### src/rtl/store_buffer.sv
// store_buffer: in-order store buffer between the M stage and data memory.
//
// Stores are sized and lane-positioned on entry, queued in a circular FIFO of
// DEPTH entries and drained to memory strictly in push order. Loads probe the
// buffer by word address. With STORE_BUF_FWD_EN defined, matching bytes are
// forwarded (youngest entry wins per lane). Without it, any match stalls the load.
//
// Optional feature macro: STORE_BUF_FWD_EN
//
// Ports:
//   clk, reset                    clock; synchronous active-high reset
//   in_valid/in_ready             store request handshake
//   in_op                         0 word, 1 byte, 2 half, 3 illegal
//   in_addr, in_data, in_pc       byte address, raw store data, store PC
//   mem_we/mem_ready              head entry valid / accepted by memory
//   mem_addr, mem_wdata, mem_be   word-aligned address, lane data, byte enables
//   mem_pc                        PC of the head entry
//   ld_valid, ld_addr             load probe
//   ld_stall, ld_fwd_be/data      load must wait / forwarded bytes
//   err                           one-cycle pulse after an illegal request is consumed
//   count                         occupancy
module store_buffer #(
  parameter int unsigned DEPTH = 4
) (
  input  logic                     clk,
  input  logic                     reset,
  input  logic                     in_valid,
  output logic                     in_ready,
  input  logic [1:0]               in_op,
  input  logic [31:0]              in_addr,
  input  logic [31:0]              in_data,
  input  logic [31:0]              in_pc,
  output logic                     mem_we,
  input  logic                     mem_ready,
  output logic [31:0]              mem_addr,
  output logic [31:0]              mem_wdata,
  output logic [31:0]              mem_pc,
  output logic [3:0]               mem_be,
  input  logic                     ld_valid,
  input  logic [31:0]              ld_addr,
  output logic                     ld_stall,
  output logic [3:0]               ld_fwd_be,
  output logic [31:0]              ld_fwd_data,
  output logic                     err,
  output logic [$clog2(DEPTH):0]   count
);

  localparam int unsigned PtrW = $clog2(DEPTH);
  localparam int unsigned CntW = PtrW + 1;

  // Entry payload; intentionally not reset, validity is tracked by count_q.
  logic [29:0] addr_q [DEPTH];
  logic [31:0] data_q [DEPTH];
  logic [3:0]  be_q   [DEPTH];
  logic [31:0] pc_q   [DEPTH];

  logic [PtrW-1:0] head_q, head_d;
  logic [PtrW-1:0] tail_q, tail_d;
  logic [CntW-1:0] count_q, count_d;
  logic            err_q, err_d;

  logic        req_legal;
  logic [3:0]  req_be;
  logic [31:0] req_data;
  logic        push, pop;

  // Request decode and lane placement.
  always_comb begin
    req_legal = 1'b0;
    req_be    = 4'b0000;
    req_data  = 32'h0;
    case (in_op)
      2'd0: begin
        req_legal = (in_addr[1:0] == 2'b00);
        req_be    = 4'b1111;
        req_data  = in_data;
      end
      2'd1: begin
        req_legal = 1'b1;
        req_be    = 4'b0001 << in_addr[1:0];
        req_data  = {24'h0, in_data[7:0]} << {in_addr[1:0], 3'b000};
      end
      2'd2: begin
        req_legal = ~in_addr[0];
        req_be    = in_addr[1] ? 4'b1100 : 4'b0011;
        req_data  = in_addr[1] ? {in_data[15:0], 16'h0} : {16'h0, in_data[15:0]};
      end
      default: begin
        req_legal = 1'b0;
      end
    endcase
  end

  // in_ready depends only on registered occupancy, never on mem_ready.
  assign in_ready = (count_q < CntW'(DEPTH));
  assign mem_we   = (count_q != '0);
  assign push     = in_valid & in_ready & req_legal;
  assign pop      = mem_we & mem_ready;

  always_comb begin
    head_d  = head_q;
    tail_d  = tail_q;
    count_d = count_q;
    // Illegal requests are still consumed through the handshake.
    err_d   = in_valid & in_ready & ~req_legal;
    if (push) tail_d = tail_q + 1'b1;
    if (pop)  head_d = head_q + 1'b1;
    case ({push, pop})
      2'b10:   count_d = count_q + 1'b1;
      2'b01:   count_d = count_q - 1'b1;
      default: count_d = count_q;
    endcase
  end

  always_ff @(posedge clk) begin
    if (reset) begin
      head_q  <= '0;
      tail_q  <= '0;
      count_q <= '0;
      err_q   <= 1'b0;
    end else begin
      head_q  <= head_d;
      tail_q  <= tail_d;
      count_q <= count_d;
      err_q   <= err_d;
    end
  end

  // Payload write; a push coincident with reset is harmless since count_q clears.
  always_ff @(posedge clk) begin
    if (push) begin
      addr_q[tail_q] <= in_addr[31:2];
      data_q[tail_q] <= req_data;
      be_q[tail_q]   <= req_be;
      pc_q[tail_q]   <= in_pc;
    end
  end

  assign mem_addr  = {addr_q[head_q], 2'b00};
  assign mem_wdata = data_q[head_q];
  assign mem_be    = be_q[head_q];
  assign mem_pc    = pc_q[head_q];
  assign err       = err_q;
  assign count     = count_q;

  // Load probe. Entries are walked oldest to youngest so younger matches
  // overwrite older ones; the head counts as present even while it pops.
  always_comb begin
    logic [PtrW-1:0] idx;
    idx         = head_q;
    ld_stall    = 1'b0;
    ld_fwd_be   = 4'b0000;
    ld_fwd_data = 32'h0;
    for (int unsigned i = 0; i < DEPTH; i++) begin
      idx = head_q + PtrW'(i);
      if (ld_valid && (CntW'(i) < count_q) && (addr_q[idx] == ld_addr[31:2])) begin
`ifdef STORE_BUF_FWD_EN
        for (int unsigned b = 0; b < 4; b++) begin
          if (be_q[idx][b]) begin
            ld_fwd_be[b]          = 1'b1;
            ld_fwd_data[8*b +: 8] = data_q[idx][8*b +: 8];
          end
        end
`else
        ld_stall = 1'b1;
`endif
      end
    end
  end

endmodule

### config.mk
export PLATFORM = ihp-sg13g2
export DESIGN_NAME = store_buffer
export DESIGN_NICKNAME = d
export VERILOG_FILES = /design/src/rtl/store_buffer.sv
export SDC_FILE = /design/constraint.sdc
export NUM_CORES = 1
export LEC_CHECK = 0
export ABC_AREA = 0
export BUFFER_PORTS_ARGS = -buffer_cell sg13g2_buf_1
export CAP_MARGIN = 40
export CORE_MARGIN = 20
export CORE_UTILIZATION = 58
export CTS_BUF_LIST = sg13g2_buf_8
export DETAILED_ROUTE_END_ITERATION = 16
export PLACE_DENSITY = 0.81
export SLEW_MARGIN = 25
export SYNTH_ARGS = -nofsm -noshare
export SYNTH_HDL_FRONTEND = slang
export SYNTH_SLANG_ARGS = --single-unit
### constraint.sdc
create_clock -name clk -period 1.57 [get_ports clk]
set_clock_uncertainty 0.05 [all_clocks]
set_input_delay 0.0785 -clock clk [delete_from_list [all_inputs] [get_ports clk]]
set_output_delay 0.0785 -clock clk [all_outputs]
set_load 0.05 [all_outputs]
Word level (Yosys, flattened, before mapping). Memory sizes are Yosys's and may differ from the RTL's. A register that Yosys moved wholly into a read port is not among the register bits. Cells that the tools add are included. Widths: inputs -> output; s select.

Bits in registers: 8. RAM bits: 392. Memories: 4.

Memories: data_q (depth 4, width 32, rd ports 1, clocked after Yosys merged registers in 1, wr ports 1, line 53) `logic [31:0] data_q [DEPTH];`; pc_q (depth 4, width 32, rd ports 1, clocked after Yosys merged registers in 1, wr ports 1, line 55) `logic [31:0] pc_q [DEPTH];`; addr_q (depth 4, width 30, rd ports 4, clocked after Yosys merged registers in 1, wr ports 1, line 52) `logic [29:0] addr_q [DEPTH];`; be_q (depth 4, width 4, rd ports 1, clocked after Yosys merged registers in 1, wr ports 1, line 54) `logic [3:0] be_q [DEPTH];`.

$add $sub $neg: 6. Magnitude comparators: 5. Equality and inequality tests: 8. Shifts and indexed selects: 2. Multiplexer cells: 20. Bitwise gates (word level): 6. Reduce and logical (&&, ||, !) cells: 12.

Operators with widths (count): $eq 30x30->1 (4); $pmux 32 s3 (1); $mux 32 (1); $shl 8x5->32 (1); $mux 2 (8); $pmux 4 s3 (1); $logic_and 1x1->1 (8); $lt 1x3->1 const A (2); $lt 2x3->1 const A (2); $mux 1 (6); $pmux 3 s2 (1); $add 2x1->2 const B (2); $add 2x2->2 const B (2); $and 1x1->1 (4); $eq 2x1->1 const B (2); $eq 2x2->1 const B (2); $logic_not 2->1 (2); $mux 4 (1); $shl 1x2->4 const A (1); $add 3x1->3 const B (1); $lt 3x3->1 const B (1); $pmux 1 s3 (1); $reduce_bool 3->1 (1); $sub 3x1->3 const B (1); 2 further kinds (3).

Depth between registers and ports, before layout. Gate-level depths: netlist (run 1).

Depth after elaboration: 7. Gate-level depth with buffers: 11.

Worst setup path before layout (run 1). Ideal clock, no wire load.

Path type: reg2out. Start: reg with a tool-made name. End: out ld_stall. Data arrival time: 1.527 ns. Slack: -0.085 ns. Cell stages (with the launch flop): 10. Cell sequence: dfrbpq_1 > buf_8 > buf_16 > mux4_1 > xnor2_1 > nand2_1 > a21oi_1 > and4_1 > nand4_1 > nand4_1.

RTL lines: end: declaration (line 41) `output logic ld_stall,`.

Worst setup path in the final report (run 1).
Start: reg head_q[0]. End: out ld_stall.

Word-level cells in the longest chain between the ends: 7.

Ends and longest elaborated chain: start: declaration (line 57) `logic [PtrW-1:0] head_q, head_d;`; start signal: assignment (line 117) `head_q <= '0;`; start signal: assignment (line 122) `head_q <= head_d;`; $add 2x1->2 (line 155) `idx = head_q + PtrW'(i);`; $mem_v2 4x30 (*); $eq 30x30->1 (line 156) `if (ld_valid && (CntW'(i) < count_q) && (addr_q[idx] == ld_addr[31:2])) begin`; $logic_and 1x1->1 (line 156); $mux 1 (2 in a row) (line 156); $mux 1 (*) (line 156).

Every way passes the cells marked *; elsewhere a longest branch is shown, timed or not.

==> results of run 1 <==
flip-flops by register name, indices dropped and copies added (netlist names), named ones only:
signal,cells
data_q,128
addr_q,120
count,3
head_q,2
pc_q,128
err,1
be_q,16
tail_q,2
cell type report:
cell class / count / area [um^2]
sequential: 402 / 19700
fill: 2891 / 19700
clock buffer: 65 / 1530
inverter: 49 / 274
multi-input combinational: 1179 / 18300
clock inverter: 2 / 18.1
timing repair buffer: 662 / 8200
tie: 440 / 3190
worst max-delay path, cell delays in order, from the launching register on:
cell and delay [ps]:
dfrbpq_2 200, buf_8 100, buf_4 130, mux2_2 210
mux2_1 130, xnor2_1 110, nor4_2 150, nand4_1 160
or4_1 230, nand4_1 100, buf_8 120
power groups by stage:
stage,clock network (mW),logic [mW],registers [mW]
after floorplan,0,5.82,16.8
after global placement,0,8.38,17.1
after detailed placement,0,8.50,17.2
after CTS,5.65,8.75,17.1
after global routing,6.00,9.34,17.3
final,5.64,8.89,17.1
metrics by stage:
stage / setup TNS [ps] / power (mW) / util
2_1_floorplan: -59.4 / 22.6 / -
3_3_place_gp: -2370 / 25.5 / 0.677
3_5_place_dp: -2910 / 25.8 / 0.678
4_1_cts: -491 / 31.5 / 0.719
5_1_grt: -645 / 32.6 / 0.723
6_report: -513 / 31.7 / 0.723
synth_stat cells (39+ instances only):
cell,count
buf_4,39
xnor2_1,74
dfrbpq_1,402
o21ai_1,131
buf_8,43
a21oi_1,64
nand2_1,136
mux2_1,348
inv_1,47
a22oi_1,48
nor2_1,78
buf_1,168
mux4_1,130
path summary, 6_finish.rpt:
path	start	to	slack (ps)	depth (start not counted)
min	in_data[1]	data_q[3][1]	40	3
max reg2reg	count[2]	data_q[0][15]	60	10
max	head_q[0]	ld_stall	-510	10
min reg2reg	be_q[3][1]	be_q[3][1]	240	2
routing by layer:
metal / share of wire / global-route usage / vias to the layer above
Metal3: 0.41 / 0.183 / 851
Metal2: 0.52 / 0.322 / 8310
Metal4: 0.071 / 0.00726 / 16
Metal1: - / - / 8539
Metal5: 0.0011 / 0 / -
kinds of logic (layout without fill, tap and decap cells):
family | after synthesis | in the layout
buffers and inverters | 335 | 778
other | 2 | 440
AOI/OAI and AO/OA | 264 | 264
muxes | 481 | 481
xor gates and xnor gates | 97 | 97
DFF | 402 | 402
and+or+nand+nor | 337 | 337
what timing repair did:
action | CTS | global route
resized for setup | 58 | 44
setup buffers | 1 | 2
pin swaps | 10 | 10
hold buffers | 68 | 0
hold endpoints to repair | 258 | 0
setup endpoints to repair | 77 | 165
==> out/qor.csv, run 1 <==
stage,metric,value,unit
outcome,status,"finished, violations left",
outcome,violations,setup timing,
worst_setup_path,end_kind,output pin,
worst_setup_path,worstPathMaxFanout,8,
detailed_routing,post_drt_wl_per_cell,33.2,um
sta,worst_slew_pin_slew,476,ps
sta,fin_crit,2080,ps
synth,muxShareOfSynthArea,0.272,
floorplan,die_x,308,um
synth,synth-xor-area-share,0.0338,
floorplan,tap_cells,0,
synth,synthesis.instances,1918,
synth,synth_top_flop_cell,dfrbpq_1,
sta,finalWorstSetupSlack,-513,ps
synth,yosysTopAreaCellShare,0.473,
synth,synth.avg_cell_area,21.7,um^2
grt,track_usage,0.124,
place,portBuffers,237,
worst_setup_path,worstPathRequired,1440,ps
grt,gr-total-overflow,0,
detailed_routing,vias_per_cell,6.33,
grt,antenna_found_initial,0,
pwr,peakVddDrop,8.06,mV
place,place.gp.congestion,0.567,
pwr,powerDensity,618,nW/um^2
grt,grt_pass1_vias,17800,
clock_tree,cts_root_buffer,buf_8,
layout,layout_commonest_cell,tiehi,
clock_tree,clock_latency,310,ps
clock_tree,clockBufferDepth,3,
detailed_routing,antenna_left,0,
clock_tree,cts_sinks,402,
sta,period_share,1.33,
place,preCtsSetupSlack,-260,ps
synth,post_synth_num_cell_types,41,
detailed_routing,drcViolationCount,0,
pwr,clockPowerShare,0.178,
synth,yosysWarnings,1,
floorplan,io_pins,278,
synth,synth-compound-area-share,0.0621,
worst_setup_path,critPathLaunchType,flop,
sta,drv_slew,0,
floorplan,die_height,308,um
sta,rsz0062_at_grt,yes,
run,cap_violations,0,
sta,hold_slack,35.3,ps
pwr,switching_power,7.84,mW
clock_tree,cts_made_buffers,60,
clock_tree,cts_tree,built,
pwr,comb_power_share,0.281,
layout,antenna_cells,0,
floorplan,placementRows,70,
worst_hold_path,hold_path_class,primary input to flop,
synth,ys_ff_latch,402,
layout,drive_gt1_frac,0.120,
sta,setup_viol,1,
layout,layout_common_cells,"tiehi (402), dfrbpq_1 (398), buf_1 (361), mux2_1 (347), buf_8 (191)",
detailed_routing,wl_metal3,38200,um
detailed_routing,vias,17700,
synth,synth-simple-area-share,0.0691,
detailed_routing,dr_wl_metal4,6630,um
detailed_routing,firstDrtPassIters,5,
pwr,power.leakage,1650,nW
synth,syn_area,41700,um^2
clock_tree,cts-htree-levels,3,
worst_setup_path,critical_path_class,flop to output pin,
synth,yosys.area.top_type,dfrbpq_1,
grt,grt_pass1_wl,137000,um
pwr,power.internal,23.8,mW
place,dp.cells,2661,
clock_tree,path_clk_slew,30,ps
floorplan,die_area,94900,um^2
detailed_routing,drt_iter0_drc,1330,
detailed_routing,wl,93000,um
synth,synth_area_leaders,"dfrbpq_1 (47%), mux2_1 (15%), mux4_1 (12%), buf_1 (2.9%), o21ai_1 (2.9%)",
worst_setup_path,critPathArrivalTime,1950,ps
sta,drv_fanout,0,
sta,hold_viol,0,
grt,grt_start_max_net_pins,9,
pwr,p_sw_frac,0.248,
synth,synth_comb_area_leader,multiplexers,
sta,slew_headroom,0.810,
floorplan,initial_core_util,0.588,
synth,yosysSeqAreaShare,0.473,
sta,fmax,480,MHz
pwr,pwr-share-seq,0.541,
layout,area_growth,22.9,%
detailed_routing,drt-metal2-wl,48100,um
floorplan,coreArea,70900,um^2
layout,final_area,51200,um^2
layout,instances_no_fill,2799,
layout,fin_nets,2929,
place,hpwl,74100,um
place,placement.cell_area,48000,um^2
Note: power is estimated with default switching activity, not from simulation.
==> inputs of run 2 (changes only) <==
--- a/config.mk
+++ b/config.mk
@@ -8,11 +8,13 @@
 export ABC_AREA = 0
 export BUFFER_PORTS_ARGS = -buffer_cell sg13g2_buf_1
 export CAP_MARGIN = 40
+export CORE_ASPECT_RATIO = 0.7
 export CORE_MARGIN = 20
 export CORE_UTILIZATION = 58
 export CTS_BUF_LIST = sg13g2_buf_8
 export DETAILED_ROUTE_END_ITERATION = 16
 export PLACE_DENSITY = 0.81
+export RECOVER_POWER = 50
 export SLEW_MARGIN = 25
 export SYNTH_ARGS = -nofsm -noshare
 export SYNTH_HDL_FRONTEND = slang
==> out/qor.csv, run 2 (synthesis results as in run 1) <==
stage,metric,value,unit,change
grt,grt_pass1_wl,140000,um,+2.5%
pwr,peakVddDrop,11.4,mV,+42%
worst_setup_path,rr_worst_depth,9,,-1
floorplan,placementRows,58,,-17%
worst_setup_path,critPathArrivalTime,2030,ps,+80 ps
pwr,powerDensity,620,nW/um^2,+0.21%
grt,track_usage,0.126,,+0.00168
worst_setup_path,critical_path_class,flop to output pin,,
floorplan,die_area,95200,um^2,+0.36%
worst_setup_path,r2r_slack,-70,ps,-130 ps
place,preCtsSetupSlack,-446,ps,-187 ps
detailed_routing,firstDrtPassIters,4,,-1
sta,slew_headroom,0.785,,-0.0248
layout,antenna_cells,0,,unchanged
sta,worst_slew_pin_slew,539,ps,+62.3 ps
sta,fin_crit,2160,ps,+77.5 ps
sta,finalWorstSetupSlack,-591,ps,-77.5 ps
layout,instances_no_fill,2839,,+1.4%
worst_setup_path,critPathLaunchType,flop,,
layout,largestRegisters,"data_q: 128 flops, pc_q: 128 flops, addr_q: 120 flops",,
clock_tree,clock_latency,330,ps,+20 ps
pwr,finalPower,31.9,mW,+0.62%
run,cap_violations,0,,unchanged
worst_setup_path,crit-reg2reg-launch,count[2],,
place,hpwl,75000,um,+1.1%
worst_hold_path,holdPathEnd,data_q[3][1],,
sta,drv_fanout,0,,unchanged
clock_tree,cts-htree-levels,3,,unchanged
clock_tree,cts_made_buffers,60,,unchanged
worst_setup_path,worstPathMaxFanout,7,,-1
layout,layout_common_cells,"buf_1 (403), tiehi (402), dfrbpq_1 (399), mux2_1 (347), buf_8 (195)",,
detailed_routing,vias,17200,,-3.1%
floorplan,die_x,360,um,+17%
sta,fmax,463,MHz,-3.6%
clock_tree,cts_tree,built,,
outcome,violations,setup timing,,
layout,n_fill_cell,2812,,-2.7%
layout,fin_util,0.733,,+0.00996
detailed_routing,drt_iter0_drc,1093,,-18%
sta,drv_slew,0,,unchanged
clock_tree,cts_root_buffer,buf_8,,
place,dp.cells,2694,,+1.2%
clock_tree,cts_sinks,402,,unchanged
sta,period_share,1.38,,+0.0494
floorplan,initial_core_util,0.594,,+0.00568
sta,hold_viol,0,,unchanged
grt,grt_start_max_net_pins,9,,unchanged
grt,gr-total-overflow,0,,unchanged
worst_setup_path,worstPathRequired,1440,ps,about the same
detailed_routing,post_drt_wl_per_cell,33.1,um,-0.33%
detailed_routing,drcViolationCount,0,,unchanged
floorplan,io_pins,278,,unchanged
sta,hold_slack,34.8,ps,-0.564 ps
layout,area_growth,23.4,%,
clock_tree,path_clk_slew,40,ps,about the same
detailed_routing,vias_per_cell,6.05,,-4.5%
sta,rsz0062_at_grt,yes,,
layout,drive_gt1_frac,0.116,,-0.00416
clock_tree,clockBufferDepth,3,,unchanged
pwr,power.leakage,1590,nW,-3.3%
worst_hold_path,hold_path_class,primary input to flop,,
grt,antenna_found_initial,0,,unchanged
worst_setup_path,reg2reg_to,pc_q[0][15],,
layout,fin_nets,2969,,+1.4%
layout,layout_commonest_cell,buf_1,,
detailed_routing,antenna_left,0,,unchanged
place,portBuffers,237,,unchanged
place,place.gp.congestion,0.654,,+15%
worst_hold_path,min_from,in_data[1],,
worst_setup_path,end_kind,output pin,,
worst_hold_path,hold-path-cell-count,3,,unchanged
floorplan,tap_cells,0,,unchanged
sta,setup_viol,46,,+45
grt,grt_pass1_vias,18400,,+3.4%
floorplan,coreArea,70200,um^2,-0.96%
floorplan,die_height,264,um,-14%
detailed_routing,wl,94100,um,+1.1%
outcome,status,"finished, violations left",,
-- run 2: area by class of cell --
type,count,area [um^2],share of cell area
clock buffer,65,1530,0.0298
clock inverter,2,16.3,0.000318
inverter,49,276,0.00536
multi-input combinational,1179,18300,0.356
sequential,402,19700,0.383
tie,440,3190,0.0621
timing repair buffer,702,8420,0.164
-- run 2: per-layer routing --
metal	vias up	GRT usage	wire, um
Metal4	76	0.00614	3350
Metal5	-	0.00468	1500
Metal3	526	0.211	42700
Metal2	7947	0.291	46500
Metal1	8616	-	-
-- run 2: worst max-delay path, stage by stage (launching register included) --
cell and delay, ps:
dfrbpq_2 230, buf_8 110, buf_8 100, mux4_1 240, xnor2_1 240, nand4_1 160
nor4_1 180, nand4_1 200, nand4_1 120, buf_8 120
-- run 2: what timing repair did --
item | 4_1_cts | 5_1_grt
pin swaps | 19 | 0
gates resized for setup | 89 | 31
hold buffers | 66 | 1
setup buffers | 6 | 6
setup endpoints to repair | 82 | 69
endpoints found under the hold margin | 251 | 2
-- run 2: power by group --
| part | switching (mW) | internal [mW] |
|---|---|---|
| sequential | 0.832 | 16.2 |
| clock | 2.63 | 3.05 |
| combinational | 4.51 | 4.61 |
-- run 2: how the worst max path moves through the flow --
stage                   start        to  depth (start not counted)
CTS                 head_q[0]  ld_stall                          9
finish              head_q[0]  ld_stall                          9
global route        head_q[0]  ld_stall                         11
floorplan                flop  ld_stall                          9
detailed placement  head_q[0]  ld_stall                         10
global placement    head_q[0]  ld_stall                         10
-- run 2: stage by stage --
stage / setup TNS, ps / instance area [um^2]
finish: -2320 / 51400
global route: -26470 / 51400
CTS: -549 / 51400
detailed placement: -7130 / 48200
global placement: -5210 / 48200
floorplan: -59.4 / 44800
==> inputs of run 3 (changes only) <==
--- a/config.mk
+++ b/config.mk
@@ -10,10 +10,11 @@
 export CAP_MARGIN = 40
 export CORE_ASPECT_RATIO = 0.7
 export CORE_MARGIN = 20
-export CORE_UTILIZATION = 58
+export CORE_UTILIZATION = 50
 export CTS_BUF_LIST = sg13g2_buf_8
+export CTS_CLUSTER_DIAMETER = 120
 export DETAILED_ROUTE_END_ITERATION = 16
-export PLACE_DENSITY = 0.81
+export PLACE_DENSITY = 0.71
 export RECOVER_POWER = 50
 export SLEW_MARGIN = 25
 export SYNTH_ARGS = -nofsm -noshare
==> out/qor.csv, run 3 (synthesis results as in run 1) <==
stage,metric,value,unit,change
outcome,status,"finished, violations left",,
outcome,violations,setup timing,,
layout,largestRegisters,"data_q: 128 flops, pc_q: 128 flops, addr_q: 120 flops",,
grt,grt_pass1_wl,140000,um,+0.11%
grt,grt_start_max_net_pins,9,,unchanged
worst_setup_path,critical_path_class,flop to output pin,,
detailed_routing,drt-metal2-wl,47300,um,+1.8%
layout,layout_common_cells,"tiehi (402), dfrbpq_1 (399), buf_1 (362), mux2_1 (347), buf_8 (210)",,
detailed_routing,vias,17100,,-0.44%
pwr,power.leakage,2310,nW,+45%
place,place.gp.congestion,0.597,,-8.8%
sta,finalWorstSetupSlack,-626,ps,-35.0 ps
clock_tree,cts_root_buffer,buf_8,,
grt,antenna_found_initial,0,,unchanged
floorplan,placementRows,63,,+8.6%
clock_tree,cts-htree-levels,3,,unchanged
sta,worst_slew_pin_slew,583,ps,+44.5 ps
sta,hold_viol,0,,unchanged
layout,fin_nets,2941,,-0.94%
place,placement.cell_area,48300,um^2,+0.24%
detailed_routing,wl_metal3,43200,um,+0.95%
clock_tree,path_clk_slew,30,ps,about the same
layout,drive_gt1_frac,0.122,,+0.00547
worst_setup_path,crit_path_top_delay_cell,dfrbpq_2,,
clock_tree,clock_latency,330,ps,about the same
layout,antenna_cells,0,,unchanged
pwr,peakVddDrop,10.2,mV,-11%
pwr,powerDensity,618,nW/um^2,-0.33%
layout,area_growth,23.6,%,
grt,gr-total-overflow,0,,unchanged
sta,hold_slack,37.9,ps,+3.16 ps
worst_setup_path,worstPathMaxFanout,4,,-3
detailed_routing,vias_per_cell,6.08,,+0.59%
worst_setup_path,crit_top_cell,buf_8,,
floorplan,io_pins,278,,unchanged
worst_hold_path,hold_path_class,primary input to flop,,
sta,fin_crit,2200,ps,+35.0 ps
sta,drv_slew,0,,unchanged
clock_tree,cts_sinks,402,,unchanged
grt,track_usage,0.111,,-0.0152
clock_tree,cts_made_buffers,60,,unchanged
floorplan,tap_cells,0,,unchanged
worst_setup_path,path_delay_family,simple AND/OR/NAND/NOR gates,,
worst_setup_path,worstPathRequired,1440,ps,about the same
layout,final_area,51500,um^2,+0.20%
floorplan,coreArea,82100,um^2,+17%
clock_tree,cts_tree,built,,
sta,drv_fanout,0,,unchanged
run,cap_violations,0,,unchanged
sta,period_share,1.40,,+0.0223
floorplan,die_area,108000,um^2,+14%
floorplan,die_height,282,um,+6.5%
pwr,finalPower,31.8,mW,-0.13%
layout,layout_commonest_cell,tiehi,,
detailed_routing,antenna_left,0,,unchanged
sta,rsz0062_at_grt,yes,,
grt,grt_pass1_vias,18100,,-1.4%
worst_setup_path,critPathLaunchType,flop,,
detailed_routing,post_drt_wl_per_cell,33.7,um,+1.6%
worst_setup_path,critPathArrivalTime,2070,ps,+40 ps
floorplan,initial_core_util,0.508,,-0.0859
sta,fmax,455,MHz,-1.6%
floorplan,die_x,385,um,+6.8%
place,hpwl,77100,um,+2.8%
sta,slew_headroom,0.767,,-0.0178
worst_setup_path,crit_chain,"buf_8, buf_4, buf_8, mux4_1, xnor2_1, nor4_2, and4_1, nand4_1, nand4_1, buf_8",,
sta,setup_viol,22,,-52%
clock_tree,clockBufferDepth,3,,unchanged
worst_setup_path,path_buf_inv,4,,+1
detailed_routing,wl,94600,um,+0.58%
worst_setup_path,cpPeakStageDelay,230,ps,about the same
detailed_routing,drcViolationCount,0,,unchanged
detailed_routing,drt_iter0_drc,1190,,+8.9%
detailed_routing,dr_wl_metal4,3160,um,-5.8%
place,portBuffers,237,,unchanged
worst_setup_path,end_kind,output pin,,
detailed_routing,firstDrtPassIters,5,,+1
run 3: area by class of cell:
cell class	instances	area, um^2
clock buffers	65	1530
clock inverters	1	18.1
fillers	3872	30500
inverters	49	272
multi-input cells	1179	18300
flip-flops and latches	402	19700
tie cells	440	3190
repair buffers	674	8530
run 3: where the power goes:
part / internal, mW / switching, mW
combinational: 4.63 / 4.40
clock: 3.06 / 2.61
sequential: 16.2 / 0.892
run 3: what timing repair did:
| action | in CTS | in global routing |
|---|---|---|
| setup buffers | 4 | 4 |
| setup endpoints to repair | 75 | 68 |
| resized for setup | 85 | 38 |
| pin swaps | 10 | 11 |
| hold buffers | 67 | 0 |
| endpoints found under the hold margin | 256 | 0 |
run 3: worst register-to-register path, stage delays in order, from the launching register on:
cell and delay, ps:
dfrbpq_1 180, inv_1 70, nand2_1 100, nand2b_1 150, nor3_1 130, buf_1 270, buf_1 340, mux2_1 230
run 3: worst paths after layout:
| check | slack, ps | cells after the start | startpoint | endpoint |
|---|---|---|---|---|
| worst min-delay path | 40 | 3 | in_data[3] | data_q[0][3] |
| worst max-delay path | -630 | 10 | head_q[1] | ld_stall |
| worst max register to register | -80 | 7 | count[2] | addr_q[0][16] |
| worst min register to register | 230 | 2 | data_q[1][1] | data_q[1][1] |
run 3: layer usage:
| metal | part of all wire | GRT usage | vias up |
|---|---|---|---|
| Metal2 | 0.50 | 0.257 | 7940 |
| Metal1 | - | - | 8573 |
| Metal5 | 0.011 | 0.00231 | - |
| Metal4 | 0.033 | 0.00270 | 70 |
| Metal3 | 0.46 | 0.188 | 507 |
run 3: stage by stage:
stage	setup slack, ps	util	TNS, ps	instances
after floorplan	-59.4	-	-59.4	2356
after global placement	-282	0.588	-6120	2667
after detailed placement	-599	0.588	-6600	2669
after CTS	-582	0.627	-603	2806
after global routing	-737	0.628	-30680	2810
final	-626	0.628	-1390	2810
